**config.mk**
```make
export PLATFORM = asap7
export DESIGN_NAME = fetch_unit
export DESIGN_NICKNAME = d
export VERILOG_FILES = /design/src/rtl/fetch_unit_pkg.sv /design/src/rtl/fetch_unit_pc_counter.sv /design/src/rtl/fetch_unit.sv
export SDC_FILE = /design/constraint.sdc
export NUM_CORES = 1
export LEC_CHECK = 0
export BUFFER_PORTS_ARGS = -buffer_cell BUFx4_ASAP7_75t_R
export CAP_MARGIN = 10
export CORE_ASPECT_RATIO = 0.9
export CORE_UTILIZATION = 54
export CORNER = WC
export DETAILED_ROUTE_END_ITERATION = 6
export GPL_ROUTABILITY_DRIVEN = 0
export GPL_TIMING_DRIVEN = 0
export PLACE_DENSITY = 0.81
export SLEW_MARGIN = 20
export SYNTH_ARGS = -nofsm -noshare
export SYNTH_HDL_FRONTEND = slang
export SYNTH_SLANG_ARGS = --single-unit
```
**constraint.sdc**
```tcl
# times in ps, capacitances in fF
create_clock -name Clock -period 500 [get_ports Clock]
set_clock_uncertainty 15 [all_clocks]
set_input_delay 25 -clock Clock [delete_from_list [all_inputs] [get_ports Clock]]
set_output_delay 25 -clock Clock [all_outputs]
set_load 10 [all_outputs]
```
**src/rtl/fetch_unit_pkg.sv**
```systemverilog
// Shared constants and types for the instruction fetch unit.
package fetch_unit_pkg;

  localparam int PC_W   = 5;
  localparam int WORD_W = 9;
  localparam int WD_W   = 4;

  // Watchdog: an instruction may spend at most WD_LIMIT cycles in EXEC
  // without Done before the unit gives up and halts with Error.
  localparam logic [WD_W-1:0] WD_LIMIT = 4'd15;
  localparam logic [WD_W-1:0] WD_LAST  = WD_LIMIT - 4'd1;

  localparam logic [2:0] OP_MV   = 3'b000;
  localparam logic [2:0] OP_MVI  = 3'b001;
  localparam logic [2:0] OP_ADD  = 3'b010;
  localparam logic [2:0] OP_SUB  = 3'b011;
  localparam logic [2:0] OP_HALT = 3'b111;

  typedef enum logic [2:0] {
    S_IDLE   = 3'd0,
    S_FETCH  = 3'd1,
    S_LOAD   = 3'd2,
    S_IFETCH = 3'd3,
    S_ILOAD  = 3'd4,
    S_ISSUE  = 3'd5,
    S_EXEC   = 3'd6,
    S_HALT   = 3'd7
  } state_t;

  // Instruction word layout is IIIXXXYYY; the opcode is the top three bits.
  function automatic logic [2:0] opcode_of(input logic [WORD_W-1:0] word);
    return word[WORD_W-1 -: 3];
  endfunction

endpackage

```
**src/rtl/fetch_unit_pc_counter.sv**
```systemverilog
// Program counter: clearable, incrementable, wraps naturally at 2**PC_W.
module pc_counter
  import fetch_unit_pkg::*;
(
  input  logic            clk,
  input  logic            rst,
  input  logic            clear,
  input  logic            inc,
  output logic [PC_W-1:0] pc
);

  // Clear has priority over increment; wrap from 31 to 0 is intentional.
  always_ff @(posedge clk) begin
    if (rst || clear) begin
      pc <= '0;
    end else if (inc) begin
      pc <= pc + 1'b1;
    end
  end

endmodule

```
**src/rtl/fetch_unit.sv**
```systemverilog
// Instruction fetch unit: reads words from a synchronous ROM, holds the
// instruction and bus data words, and hands each instruction to the control
// unit with a one-cycle Run pulse. A watchdog halts the unit if the control
// unit never reports Done.
//
// Handshake: Run is a one-cycle request issued from ISSUE; the control unit
// answers with Done, which is only honoured while the unit waits in EXEC and
// is ignored in every other state.
module fetch_unit
  import fetch_unit_pkg::*;
(
  input  logic              Clock,
  input  logic              Resetn,
  input  logic              Start,
  output logic [PC_W-1:0]   MemAddr,
  input  logic [WORD_W-1:0] MemData,
  output logic [WORD_W-1:0] Instrucao,
  output logic [WORD_W-1:0] DIN,
  output logic              Run,
  input  logic              Done,
  output logic              Busy,
  output logic              Halted,
  output logic              Error,
  output state_t            fsm_state
);

  state_t          state;
  state_t          next_state;
  logic [WD_W-1:0] wd;
  logic            pc_clear;
  logic            pc_inc;
  logic            load_ir;
  logic            load_imm;
  logic            wd_clear;
  logic            wd_inc;
  logic            err_set;
  logic            err_clr;

  pc_counter u_pc (
    .clk   (Clock),
    .rst   (Resetn),
    .clear (pc_clear),
    .inc   (pc_inc),
    .pc    (MemAddr)
  );

  // State register; Resetn is active-high despite its name.
  always_ff @(posedge Clock) begin
    if (Resetn) begin
      state <= S_IDLE;
    end else begin
      state <= next_state;
    end
  end

  // Next-state and control decode. The ROM answers one cycle after the
  // address, so FETCH/IFETCH only present the address and LOAD/ILOAD capture.
  always_comb begin
    next_state = state;
    pc_clear   = 1'b0;
    pc_inc     = 1'b0;
    load_ir    = 1'b0;
    load_imm   = 1'b0;
    wd_clear   = 1'b0;
    wd_inc     = 1'b0;
    err_set    = 1'b0;
    err_clr    = 1'b0;
    Run        = 1'b0;
    case (state)
      S_IDLE, S_HALT: begin
        if (Start) begin
          pc_clear   = 1'b1;
          err_clr    = 1'b1;
          next_state = S_FETCH;
        end
      end
      S_FETCH: next_state = S_LOAD;
      S_LOAD: begin
        load_ir = 1'b1;
        pc_inc  = 1'b1;
        case (opcode_of(MemData))
          OP_HALT: next_state = S_HALT;
          OP_MVI:  next_state = S_IFETCH;
          default: next_state = S_ISSUE;
        endcase
      end
      S_IFETCH: next_state = S_ILOAD;
      S_ILOAD: begin
        load_imm   = 1'b1;
        pc_inc     = 1'b1;
        next_state = S_ISSUE;
      end
      S_ISSUE: begin
        Run        = 1'b1;
        wd_clear   = 1'b1;
        next_state = S_EXEC;
      end
      S_EXEC: begin
        if (Done) begin
          next_state = S_FETCH;
        end else if (wd == WD_LAST) begin
          // This Done-less cycle brings the watchdog to its limit.
          wd_inc     = 1'b1;
          err_set    = 1'b1;
          next_state = S_HALT;
        end else begin
          wd_inc = 1'b1;
        end
      end
      default: next_state = S_IDLE;
    endcase
  end

  // Instruction and bus data registers; both hold until the next capture.
  always_ff @(posedge Clock) begin
    if (Resetn) begin
      Instrucao <= '0;
      DIN       <= '0;
    end else if (load_ir) begin
      Instrucao <= MemData;
      DIN       <= MemData;
    end else if (load_imm) begin
      DIN <= MemData;
    end
  end

  // Watchdog counter and sticky error flag.
  always_ff @(posedge Clock) begin
    if (Resetn) begin
      wd    <= '0;
      Error <= 1'b0;
    end else begin
      if (wd_clear) begin
        wd <= '0;
      end else if (wd_inc) begin
        wd <= wd + 1'b1;
      end
      if (err_set) begin
        Error <= 1'b1;
      end else if (err_clr) begin
        Error <= 1'b0;
      end
    end
  end

  assign Busy      = (state != S_IDLE) && (state != S_HALT);
  assign Halted    = (state == S_HALT);
  assign fsm_state = state;

endmodule

```
[After elaboration in Yosys (flattened, before gate mapping)]
Index checks and enable logic that the tools add are counted.
Storage, ports and cells
  register bits after elaboration: 31
  output and inout port bits: 30
  input port bits: 13
  word-level logic and storage cells: 51
Cells by class
  multiplexer cells: 20
  eq/ne operators: 13
  add/sub/neg operators: 2
  reduce and logical (&&, ||, !) cells: 10
Operator list (number)
  3-bit case mux with 7 select lines: 1
  9-bit two-way mux: 2
  3-bit equality test (second input constant): 5
  1-bit two-way mux: 13
  3-bit two-way mux: 3
  3-bit by 1-bit equality test with 1-bit output (second input constant): 2
  3-bit by 2-bit equality test with 1-bit output (second input constant): 2
  3-bit inequality test (second input constant): 2
  3-bit case mux with 2 select lines: 1
  2-bit OR reduction: 3
  5-bit by 1-bit adder with 5-bit output (second input constant): 1
  4-bit by 1-bit adder with 4-bit output (second input constant): 1
  4-bit equality test (second input constant): 1
  2-bit nonzero test: 2
  3-bit logical NOT: 1
  3-bit nonzero test: 1
  2-bit inequality test (second input constant): 1
  2-bit AND reduction: 1
  1-bit logical AND: 1
  1-bit logical OR: 1

[Longest topological paths before layout]
Gate-level depths: netlist of the first run.
  word-level depth: 5
  gate-level depth with buffers: 8
  depth with buffers taken out: 4

[Modules after synthesis]
From an unflattened synthesis of the first run, not the netlist that was laid out.
Unflattened totals
  cell total of the unflattened synthesis: 178
  area, all modules: 22.541 um^2
Modules (own cells, without submodules)
  fetch_unit: area each 19.333 um^2, cells an instance 154, sequential area each 7.582 um^2, instances 1
  pc_counter: area each 3.208 um^2, cells an instance 24, sequential area each 1.458 um^2, instances 1

[Least setup slack after synthesis of the first run]
OpenSTA, ideal clock, no wires.
  kind: reg2reg
  start point: reg state[0], in the netlist fsm_state[0]
  end point: reg Error
  arrival time: 376.4 ps
  slack: 81.3 ps
  buffers on the path: 1
  data required time: 457.6 ps
  cell stages (with the launch flop): 6
  cells stage by stage: DFFHQNx1 > NOR3x2 > NOR2x2 > OA21x2 > AO32x1 > BUFx3
On the way
  word-level cells in the longest chain between the ends: 4
Ends and longest elaborated chain
  start: declaration: RTL line fetch_unit.sv:27  | state_t state;
  start signal: assignment: RTL line fetch_unit.sv:52  | state <= next_state;
  3-bit equality test
  via Halted: RTL line fetch_unit.sv:22  | output logic Halted,
  2-bit OR reduction: RTL line fetch_unit.sv:69  | case (state)
  1-bit two-way mux: RTL line fetch_unit.sv:69
  2-bit nonzero test (no line)
  end signal: assignment: RTL line fetch_unit.sv:131  | Error <= 1'b0;
  end signal: assignment: RTL line fetch_unit.sv:139  | Error <= 1'b1;
  end signal: assignment: RTL line fetch_unit.sv:141  | Error <= 1'b0;
  end: declaration: RTL line fetch_unit.sv:23  | output logic Error,
The timed path passes the listed nets, and every way through them passes these cells.
A chain may end at the register's enable or synchronous reset.

[Worst setup path after layout of the first run]
  start point: reg state[0], in the netlist fsm_state[0]
  end point: out Run
On the way
  word-level cells in the longest chain between the ends: 2
Ends and longest elaborated chain
  3-bit equality test: RTL line fetch_unit.sv:69
  1-bit two-way mux: RTL line fetch_unit.sv:69
  end: declaration: RTL line fetch_unit.sv:19  | output logic Run,
No other way between the ends.

==> qor.csv, run 1 <==
metric;value;unit
status;finished clean;
power share of the clock group;13.8;%
final setup violation count;0;
vias in the first global route;1585;
CP max stage cell;DFFHQNx1;
switching power;0.0998;mW
synthesized area;22.9;um2
Routed WL per cell;1.46;um
Max Root-Sink Buffers;2;
Cell Chain, Critical Path;INVx2 -> BUFx6f -> AND3x1 -> BUFx2 -> BUFx4;
CP max stage delay;130;ps
Layout area overhead;27.6;%
post-synth top area cell;DFFHQNx1;
Die W;8.87;um
final routed DRC violation total;0;
Pint;0.146;mW
IO buf count;42;
Fin. Hold Viols;0;
CP Depth;5;
syn_nets;192;
vias per cell;5.76;
Antenna diodes;0;
asr flop ratio synth;0;%
NumNets Final;242;
Initial Util;56.7;%
Worst Path Buf+Inv;4;
CP max FO;10;
Detail Route M3 WL;191;um
first-pass GRT wire length;675;um
total core area;40.4;um2
Reg2Reg Depth;7;
relative slew slack;62.9;%
max-slew violation count;0;
WL M2;151;um
xor/xnor cell area share of the yosys netlist;5.09;%
Worst setup SP type;flop;
sequential cell fraction of total power;33.9;%
number of max-cap violations;0;
worst vdd ir;3420;uV
period utilization;86.3;%
Worst-Margin Slew;119;ps
crit end category;primary output;
Cells on Worst Hold Path;4;
final wirelength;399;um
Netlist cell types;32;
fmax;2320;MHz
top cells by area, synth;DFFHQNx1 (39%), OA211x2 (8.7%), NAND2x1 (6.9%);
Clock Root Buffer;BUFx2;
total CTS buffers;5;
die extent in y;8.18;um
Yosys top cell area share;39.5;%
Leak;458;nW
H-tree levels;2;
pin count of the biggest net entering global routing;11;
M4 wire length;31;um
post_cts resized;0;
power density cells;8420;mW/mm2
critical path class;reg -> out;
Final min period;431;ps
register area share after synthesis;39.5;%
GR Util All Layers;7.28;%
CTS sink cnt;31;
Comb power frac;52.4;%
post-synthesis compound-gate area fraction;15.7;%
Yosys warnings;1;
WP data arrival;391;ps
drt pass-1 iters;2;
combinational family with the most area after synthesis;simple AND/OR/NAND/NOR gates;
most frequently used flop master after synthesis;DFFHQNx1;
num ports;43;
min-delay worst type;in -> reg;
Worst-path clk slew;46;ps
Pwr Total;0.246;mW
syn_area_per_cell;0.128;um2
ANT nets after route;0;
Simple-Gate Fraction of Synth Area;20.6;%
Post-Syn Instances;179;
Switching Share;40.6;%
GRT overflow;0;
insertion delay to the later sink of the worst-skew pair;73;ps
TritonCTS clock tree;done;
DP HPWL;320;um
synthesis-stage register bit count;31;
critical path's top delay family;buffers and inverters;
Final TNS setup;0;ps
Die Area;72.5;um2
share of cells above drive strength 1;52.2;%
adder-cell share of the synthesized area;0;%
Row Count;22;
via count;1579;
DRT iter0 DRCs;9;
most common cell in the netlist;DFFHQNx1;
RSZ-0062 raised after global routing;no;
synth cell count leaders;DFFHQNx1 (31), INVx1 (30), NAND2x1 (18);
Crit path required time;460;ps
placed cells by master (no fill, tap or decap), drive strengths merged:
cell type   n
AND4        3
AND3        6
OA211      17
AO21        2
XOR2        2
BUF        79
OA21        5
OAI21       3
XNOR2       5
AOI211      1
AO32        1
DFFHQN     31
NOR2        3
AND2        7
OR2         2
INV        33
NOR3        1
AO221       1
AO22        1
OR3         3
NAND2      18
OR4         5
OR5         1
worst paths after layout:
kind / from / endpoint / slack, ps
worst max-delay path: fsm_state[0] / Run / 69
worst min-delay path: Resetn / fsm_state[2] / 6
worst max register to register: fsm_state[0] / Instrucao[8] / 92
worst min register to register: wd[2] / wd[2] / 88
repair_timing:
item,in CTS,in global routing
endpoints found under the hold margin,6,0
setup buffers,0,0
hold buffers,1,0
metal layers:
layer	share of wire [%]	global-route usage [%]
M6	0	0
M4	7.8	3.62
M7	0	0
M5	5.8	2.91
M3	48	14.3
M2	38	14.9
flip-flops by register name, indices dropped and copies added (netlist names):
| signal | flops |
|---|---|
| DIN | 9 |
| u_pc.pc | 5 |
| wd | 4 |
| fsm_state | 3 |
| Error | 1 |
| Instrucao | 9 |
cells by family after synthesis:
family	after synthesis
DFF	31
and+or+nand+nor	49
AOI/OAI and AO/OA	31
xor gates and xnor gates	7
buffers and inverters	61
through the flow:
step | instance area, um2 | setup WS (ps) | instances | util, % | hold WS, ps
2_1_floorplan | 22.9 | 81.3 | 179 | - | 30.8
3_3_place_gp | 28.5 | 105 | 265 | 70.5 | 68.5
3_5_place_dp | 28.5 | 100 | 265 | 70.5 | 69.2
4_1_cts | 29.2 | 67.7 | 274 | 72.3 | 5.49
5_1_grt | 29.2 | 52.5 | 274 | 72.3 | 3.56
6_report | 29.2 | 68.7 | 274 | 72.3 | 6.07
power by group through the flow:
stage | Clock (mW) | Sequential, mW | Combinational (mW)
2_1_floorplan | 0 | 0.0852 | 0.103
3_3_place_gp | 0 | 0.0858 | 0.128
3_5_place_dp | 0 | 0.0860 | 0.129
4_1_cts | 0.0342 | 0.0833 | 0.130
5_1_grt | 0.0361 | 0.0839 | 0.133
6_report | 0.0338 | 0.0833 | 0.129
tightest hold or removal path, delay by kind of cell:
kind            cells  cell delay [ps]
compound gates      1               25
simple gates        1               18
buf+inv             2               53
final cells by class:
cell class	instances	area [um2]
Fill cell	215	11.2
Timing Repair Buffer	43	4.36
Clock buffer	8	0.671
Sequential cell	31	9.04
Inverter	33	1.55
Buffer	28	2.86
Tap cell	44	1.28
Multi-Input combinational cell	87	9.46
Power figures use the tool's default switching activity.
==> run 2: changes to the inputs <==
CTS_CLUSTER_SIZE = 12   (was unset)
GPL_TIMING_DRIVEN = unset   (was 0)
PLACE_DENSITY = 0.89   (was 0.81)
==> qor.csv, run 2 (same netlist as run 1, synthesis figures left out) <==
metric;value;unit;change
CTS sink cnt;31;;unchanged
Routed WL per cell;1.38;um;-5.4%
Worst Path Buf+Inv;2;;-2
CTS Hold Bufs;10;;+9
GRT overflow;0;;unchanged
critical path class;reg -> out;;
CP max stage cell;DFFHQNx1;;
commonest cells after routing, fill and taps aside;BUFx4 (42), DFFHQNx1 (31), INVx1 (30), NAND2x1 (18);;
worst vdd ir;3090;uV;-9.7%
first-pass GRT wire length;605;um;-10%
NumNets Final;225;;-7.0%
die extent in y;8.18;um;unchanged
Worst setup SP type;flop;;
Final TNS setup;0;ps;unchanged
CP max FO;8;;-2
pin count of the biggest net entering global routing;22;;+11
Die W;8.87;um;unchanged
relative slew slack;34.9;%;-28 points
total core area;40.4;um2;unchanged
total CTS buffers;5;;unchanged
Layout area overhead;19.0;%;
status;finished clean;;
setup bufs post-CTS;0;;unchanged
via count;1477;;-6.5%
final setup violation count;0;;unchanged
Switching Share;41.6;%;+1.0 points
Crit path required time;460;ps;about the same
Worst-path clk slew;45;ps;about the same
critical path's top delay family;flip-flops;;
power density cells;8520;mW/mm2;+1.2%
Clock Root Buffer;BUFx2;;
fmax;2270;MHz;-2.2%
Initial Util;56.7;%;unchanged
TritonCTS clock tree;done;;
Row Count;22;;unchanged
period utilization;88.2;%;+2.0 points
Comb power frac;47.2;%;-5.2 points
Max Root-Sink Buffers;2;;unchanged
Die Area;72.5;um2;unchanged
Cell Chain, Critical Path;BUFx2 -> AND3x1 -> NOR2x2 -> BUFx4;;
share of cells above drive strength 1;48.4;%;-3.8 points
num ports;43;;unchanged
Final min period;441;ps;+9.90 ps
Design Area, Final;27.3;um2;-6.7%
final routed DRC violation total;0;;unchanged
final wirelength;354;um;-11%
H-tree levels;2;;unchanged
drt pass-1 iters;2;;unchanged
top flop regs;DIN x9, Instrucao x9, u_pc.pc x5;;
min-delay worst type;in -> reg;;
vias per cell;5.75;;-0.27%
RSZ-0062 raised after global routing;no;;
crit end category;primary output;;
Worst-Margin Slew;208;ps;+89.8 ps
Leak;392;nW;-14%
setup slack at placement;85.8;ps;-14.6 ps
insertion delay to the later sink of the worst-skew pair;76;ps;+3 ps
sequential cell fraction of total power;36.6;%;+2.7 points
Fin. Hold Viols;0;;unchanged
switching power;0.0965;mW;-3.3%
fin worst setup slack;58.8;ps;-9.90 ps
Pint;0.135;mW;-7.2%
IO buf count;42;;unchanged
DP Area;25.8;um2;-9.5%
CP max stage delay;128;ps;about the same
commonest non-fill, non-tap cell in the layout;BUFx4;;
power share of the clock group;16.2;%;+2.4 points
number of max-cap violations;0;;unchanged
Antenna diodes;0;;unchanged
DP HPWL;271;um;-16%
WP data arrival;401;ps;+10 ps
DRT iter0 DRCs;22;;+13
ANT nets after route;0;;unchanged
max-slew violation count;0;;unchanged
vias in the first global route;1459;;-7.9%
post_cts resized;0;;unchanged
GR Util All Layers;6.57;%;-0.71 points
run 2: final cells by class:
type,count,area [um2]
clock buffer,7,0.685
multi-input combinational,87,9.46
fill,205,13.2
tap,44,1.28
timing repair buffer,54,5.16
sequential,31,9.04
clock inverter,1,0.0729
inverter,33,1.55
run 2: stage by stage:
stage	hold WS (ps)	cells	total power, mW	util [%]
3_3_place_gp	70.4	239	0.195	63.7
4_1_cts	2.50	257	0.233	67.4
3_5_place_dp	70.4	239	0.196	63.7
6_report	4.60	257	0.232	67.4
5_1_grt	1.57	257	0.239	67.4
2_1_floorplan	30.8	179	0.188	-
run 2: final timing paths:
check,cells after the start,to,slack [ps],from
worst max-delay path,4,Busy,59,fsm_state[1]
worst max register to register,4,u_pc.pc[0],80,fsm_state[2]
worst min-delay path,4,fsm_state[1],5,Resetn
worst min register to register,2,Error,80,Error
run 2: metal layers:
layer | wire, um | vias up | global-route usage, %
M1 | - | 619 | -
M2 | 133 | 735 | 13.7
M3 | 159 | 89 | 12.1
M4 | 37 | 34 | 3.33
M5 | 24 | 0 | 3.39
M6 | 0 | 0 | 0
M7 | 0 | - | 0
run 2: worst min-delay path, delay by kind of cell:
family / cells / cell delay, ps
and+or+nand+nor: 1 / 19
buffers and inverters: 2 / 53
AOI/OAI and AO/OA: 1 / 26
run 2: power groups by stage:
stage / registers, mW / logic, mW / clock network, mW
2_1_floorplan: 0.0852 / 0.103 / 0
3_3_place_gp: 0.0874 / 0.108 / 0
3_5_place_dp: 0.0876 / 0.109 / 0
4_1_cts: 0.0850 / 0.110 / 0.0382
5_1_grt: 0.0857 / 0.113 / 0.0403
6_report: 0.0849 / 0.109 / 0.0377
==> run 3: changes to the inputs <==
ABC_AREA = 1   (was unset)
PLACE_DENSITY = 0.88   (was 0.89)
==> qor.csv, run 3 <==
metric;value;unit;change
status;finished clean;;
top cells by area, synth;DFFHQNx1 (37%), AOI21x1 (8.1%), OA21x2 (7.9%);;
final routed DRC violation total;0;;unchanged
number of max-cap violations;0;;unchanged
asr flop ratio synth;0;%;unchanged
final setup violation count;0;;unchanged
Die Area;76.4;um2;+5.4%
vias in the first global route;1681;;+15%
Final TNS setup;0;ps;unchanged
most frequently used flop master after synthesis;DFFHQNx1;;
synthesis-stage register bit count;31;;unchanged
Final Util;71.0;%;+3.5 points
GR Util All Layers;7.63;%;+1.1 points
Max Root-Sink Buffers;2;;unchanged
vias per cell;5.55;;-3.4%
total core area;43.9;um2;+8.7%
register area share after synthesis;36.9;%;-2.6 points
Yosys top cell area share;36.9;%;-2.6 points
via count;1698;;+15%
syn_nets;208;;+8.3%
most common cell in the netlist;INVx1;;
insertion delay to the later sink of the worst-skew pair;78;ps;+3 ps
top flop regs;DIN x9, Instrucao x9, u_pc.pc x5;;
synth cell count leaders;INVx1 (39), DFFHQNx1 (31), OA21x2 (19);;
critical path's top delay family;buffers and inverters;;
post_cts resized;0;;unchanged
DRT iter0 DRCs;14;;-36%
CP max stage delay;141;ps;+13 ps
Post-Syn Instances;195;;+8.9%
worst vdd ir;3980;uV;+29%
power density cells;10400;mW/mm2;+23%
drt pass-1 iters;2;;unchanged
fmax;2160;MHz;-4.6%
Worst-path clk slew;46;ps;about the same
CTS sink cnt;31;;unchanged
Row Count;23;;+4.5%
Layout area overhead;27.1;%;
final wirelength;441;um;+25%
Worst Path Buf+Inv;3;;+1
Fin Hold WS;4.18;ps;-0.411 ps
post-synth top area cell;DFFHQNx1;;
Pwr Total;0.325;mW;+40%
NumNets Final;272;;+21%
share of cells above drive strength 1;42.7;%;-5.7 points
Worst setup SP type;flop;;
CP max FO;5;;-3
num ports;43;;unchanged
first-pass GRT wire length;702;um;+16%
period utilization;92.5;%;+4.3 points
crit end category;primary output;;
GRT overflow;0;;unchanged
WP data arrival;423;ps;+21 ps
Initial Util;55.8;%;-0.85 points
Worst-Margin Slew;138;ps;-70.4 ps
Yosys warnings;1;;unchanged
Leak;422;nW;+7.6%
commonest non-fill, non-tap cell in the layout;BUFx4;;
DP HPWL;328;um;+21%
setup bufs post-CTS;0;;unchanged
die extent in y;8.39;um;+2.6%
commonest cells after routing, fill and taps aside;BUFx4 (42), INVx1 (39), DFFHQNx1 (31), BUFx2 (30), OA21x2 (19);;
Clock Root Buffer;BUFx2;;
final-layout fill cell count;223;;+8.8%
relative slew slack;56.9;%;+22 points
CP max stage cell;DFFHQNx1;;
Cell Chain, Critical Path;BUFx2 -> NAND3x1 -> INVx1 -> NOR2x2 -> BUFx4;;
H-tree levels;2;;unchanged
Final min period;463;ps;+21.4 ps
total CTS buffers;5;;unchanged
critical path class;reg -> out;;
pin count of the biggest net entering global routing;16;;-27%
synthesized area;24.5;um2;+7.1%
syn_area_per_cell;0.126;um2;-1.7%
Antenna diodes;0;;unchanged
Fin. Hold Viols;0;;unchanged
TritonCTS clock tree;done;;
Crit path required time;460;ps;about the same
Die W;9.10;um;+2.7%
max-slew violation count;0;;unchanged
CTS Hold Bufs;18;;+8
Netlist cell types;28;;-13%
RSZ-0062 raised after global routing;no;;
ANT nets after route;0;;unchanged
Routed WL per cell;1.44;um;+4.6%
IO buf count;42;;unchanged
min-delay worst type;in -> reg;;
-- run 3: cell types whose count changed after synthesis, sizes merged, moves of 8 or more --
cell | before | now
BUF | 28 | 9
INV | 33 | 44
NOR2 | 3 | 16
OAI21 | 3 | 11
OA21 | 5 | 19
AOI21 | 0 | 17
OA211 | 17 | 0
-- run 3: final cells by class --
| cell class | count | area [um2] | share of cell area, % |
|---|---|---|---|
| tap | 46 | 1.34 | 4.30 |
| sequential | 31 | 9.04 | 29.0 |
| inverter | 44 | 2.14 | 6.88 |
| multi-input combinational | 111 | 12.0 | 38.6 |
| clock inverter | 2 | 0.146 | 0.468 |
| timing repair buffer | 66 | 6.04 | 19.4 |
| clock buffer | 6 | 0.437 | 1.40 |
-- run 3: path summary, 6_finish.rpt --
path                 from    endpoint  slack, ps  cells past startpoint
min reg2reg        DIN[4]      DIN[4]         64                      1
min                Resetn      DIN[6]          4                      4
max          fsm_state[0]        Busy         37                      5
max reg2reg  fsm_state[0]  u_pc.pc[1]        101                      6
-- run 3: kinds of logic (layout without fill, tap and decap cells) --
family,count (synthesis),after routing,synth area share (%)
simple gates,51,51,21.4
flops,31,31,36.9
compound gates,56,56,25.0
xor+xnor,4,4,2.62
buf+inv,53,118,14.1
-- run 3: metrics by stage --
stage	instance area, um2	setup WS (ps)	cells
2_1_floorplan	24.5	124	195
3_3_place_gp	29.2	108	279
3_5_place_dp	29.2	101	279
4_1_cts	31.1	34.5	305
5_1_grt	31.2	21.3	306
6_report	31.2	37.4	306
-- run 3: metal layers --
metal / track usage, % / routed length (um) / part of all wire [%]
M7: 0 / 0 / 0
M6: 0 / 0 / 0
M2: 14.8 / 162 / 37
M4: 3.56 / 37 / 8.4
M3: 14.6 / 212 / 48
M5: 4.62 / 28 / 6.3
-- run 3: report_power, final --
group | switching [mW] | leakage [nW] | internal (mW) | total (mW)
Sequential | 0.0117 | 82.1 | 0.0878 | 0.0996
Clock | 0.0205 | 7.78 | 0.0108 | 0.0313
Combinational | 0.130 | 332 | 0.0642 | 0.194
-- run 3: worst register-to-register path, stage delays in order (launching register included) --
cell and delay [ps]:
DFFHQNx1 141, BUFx2 74, NAND3x1 26, INVx1 27
NOR2x2 20, OAI21x1 56, NOR3x1 40
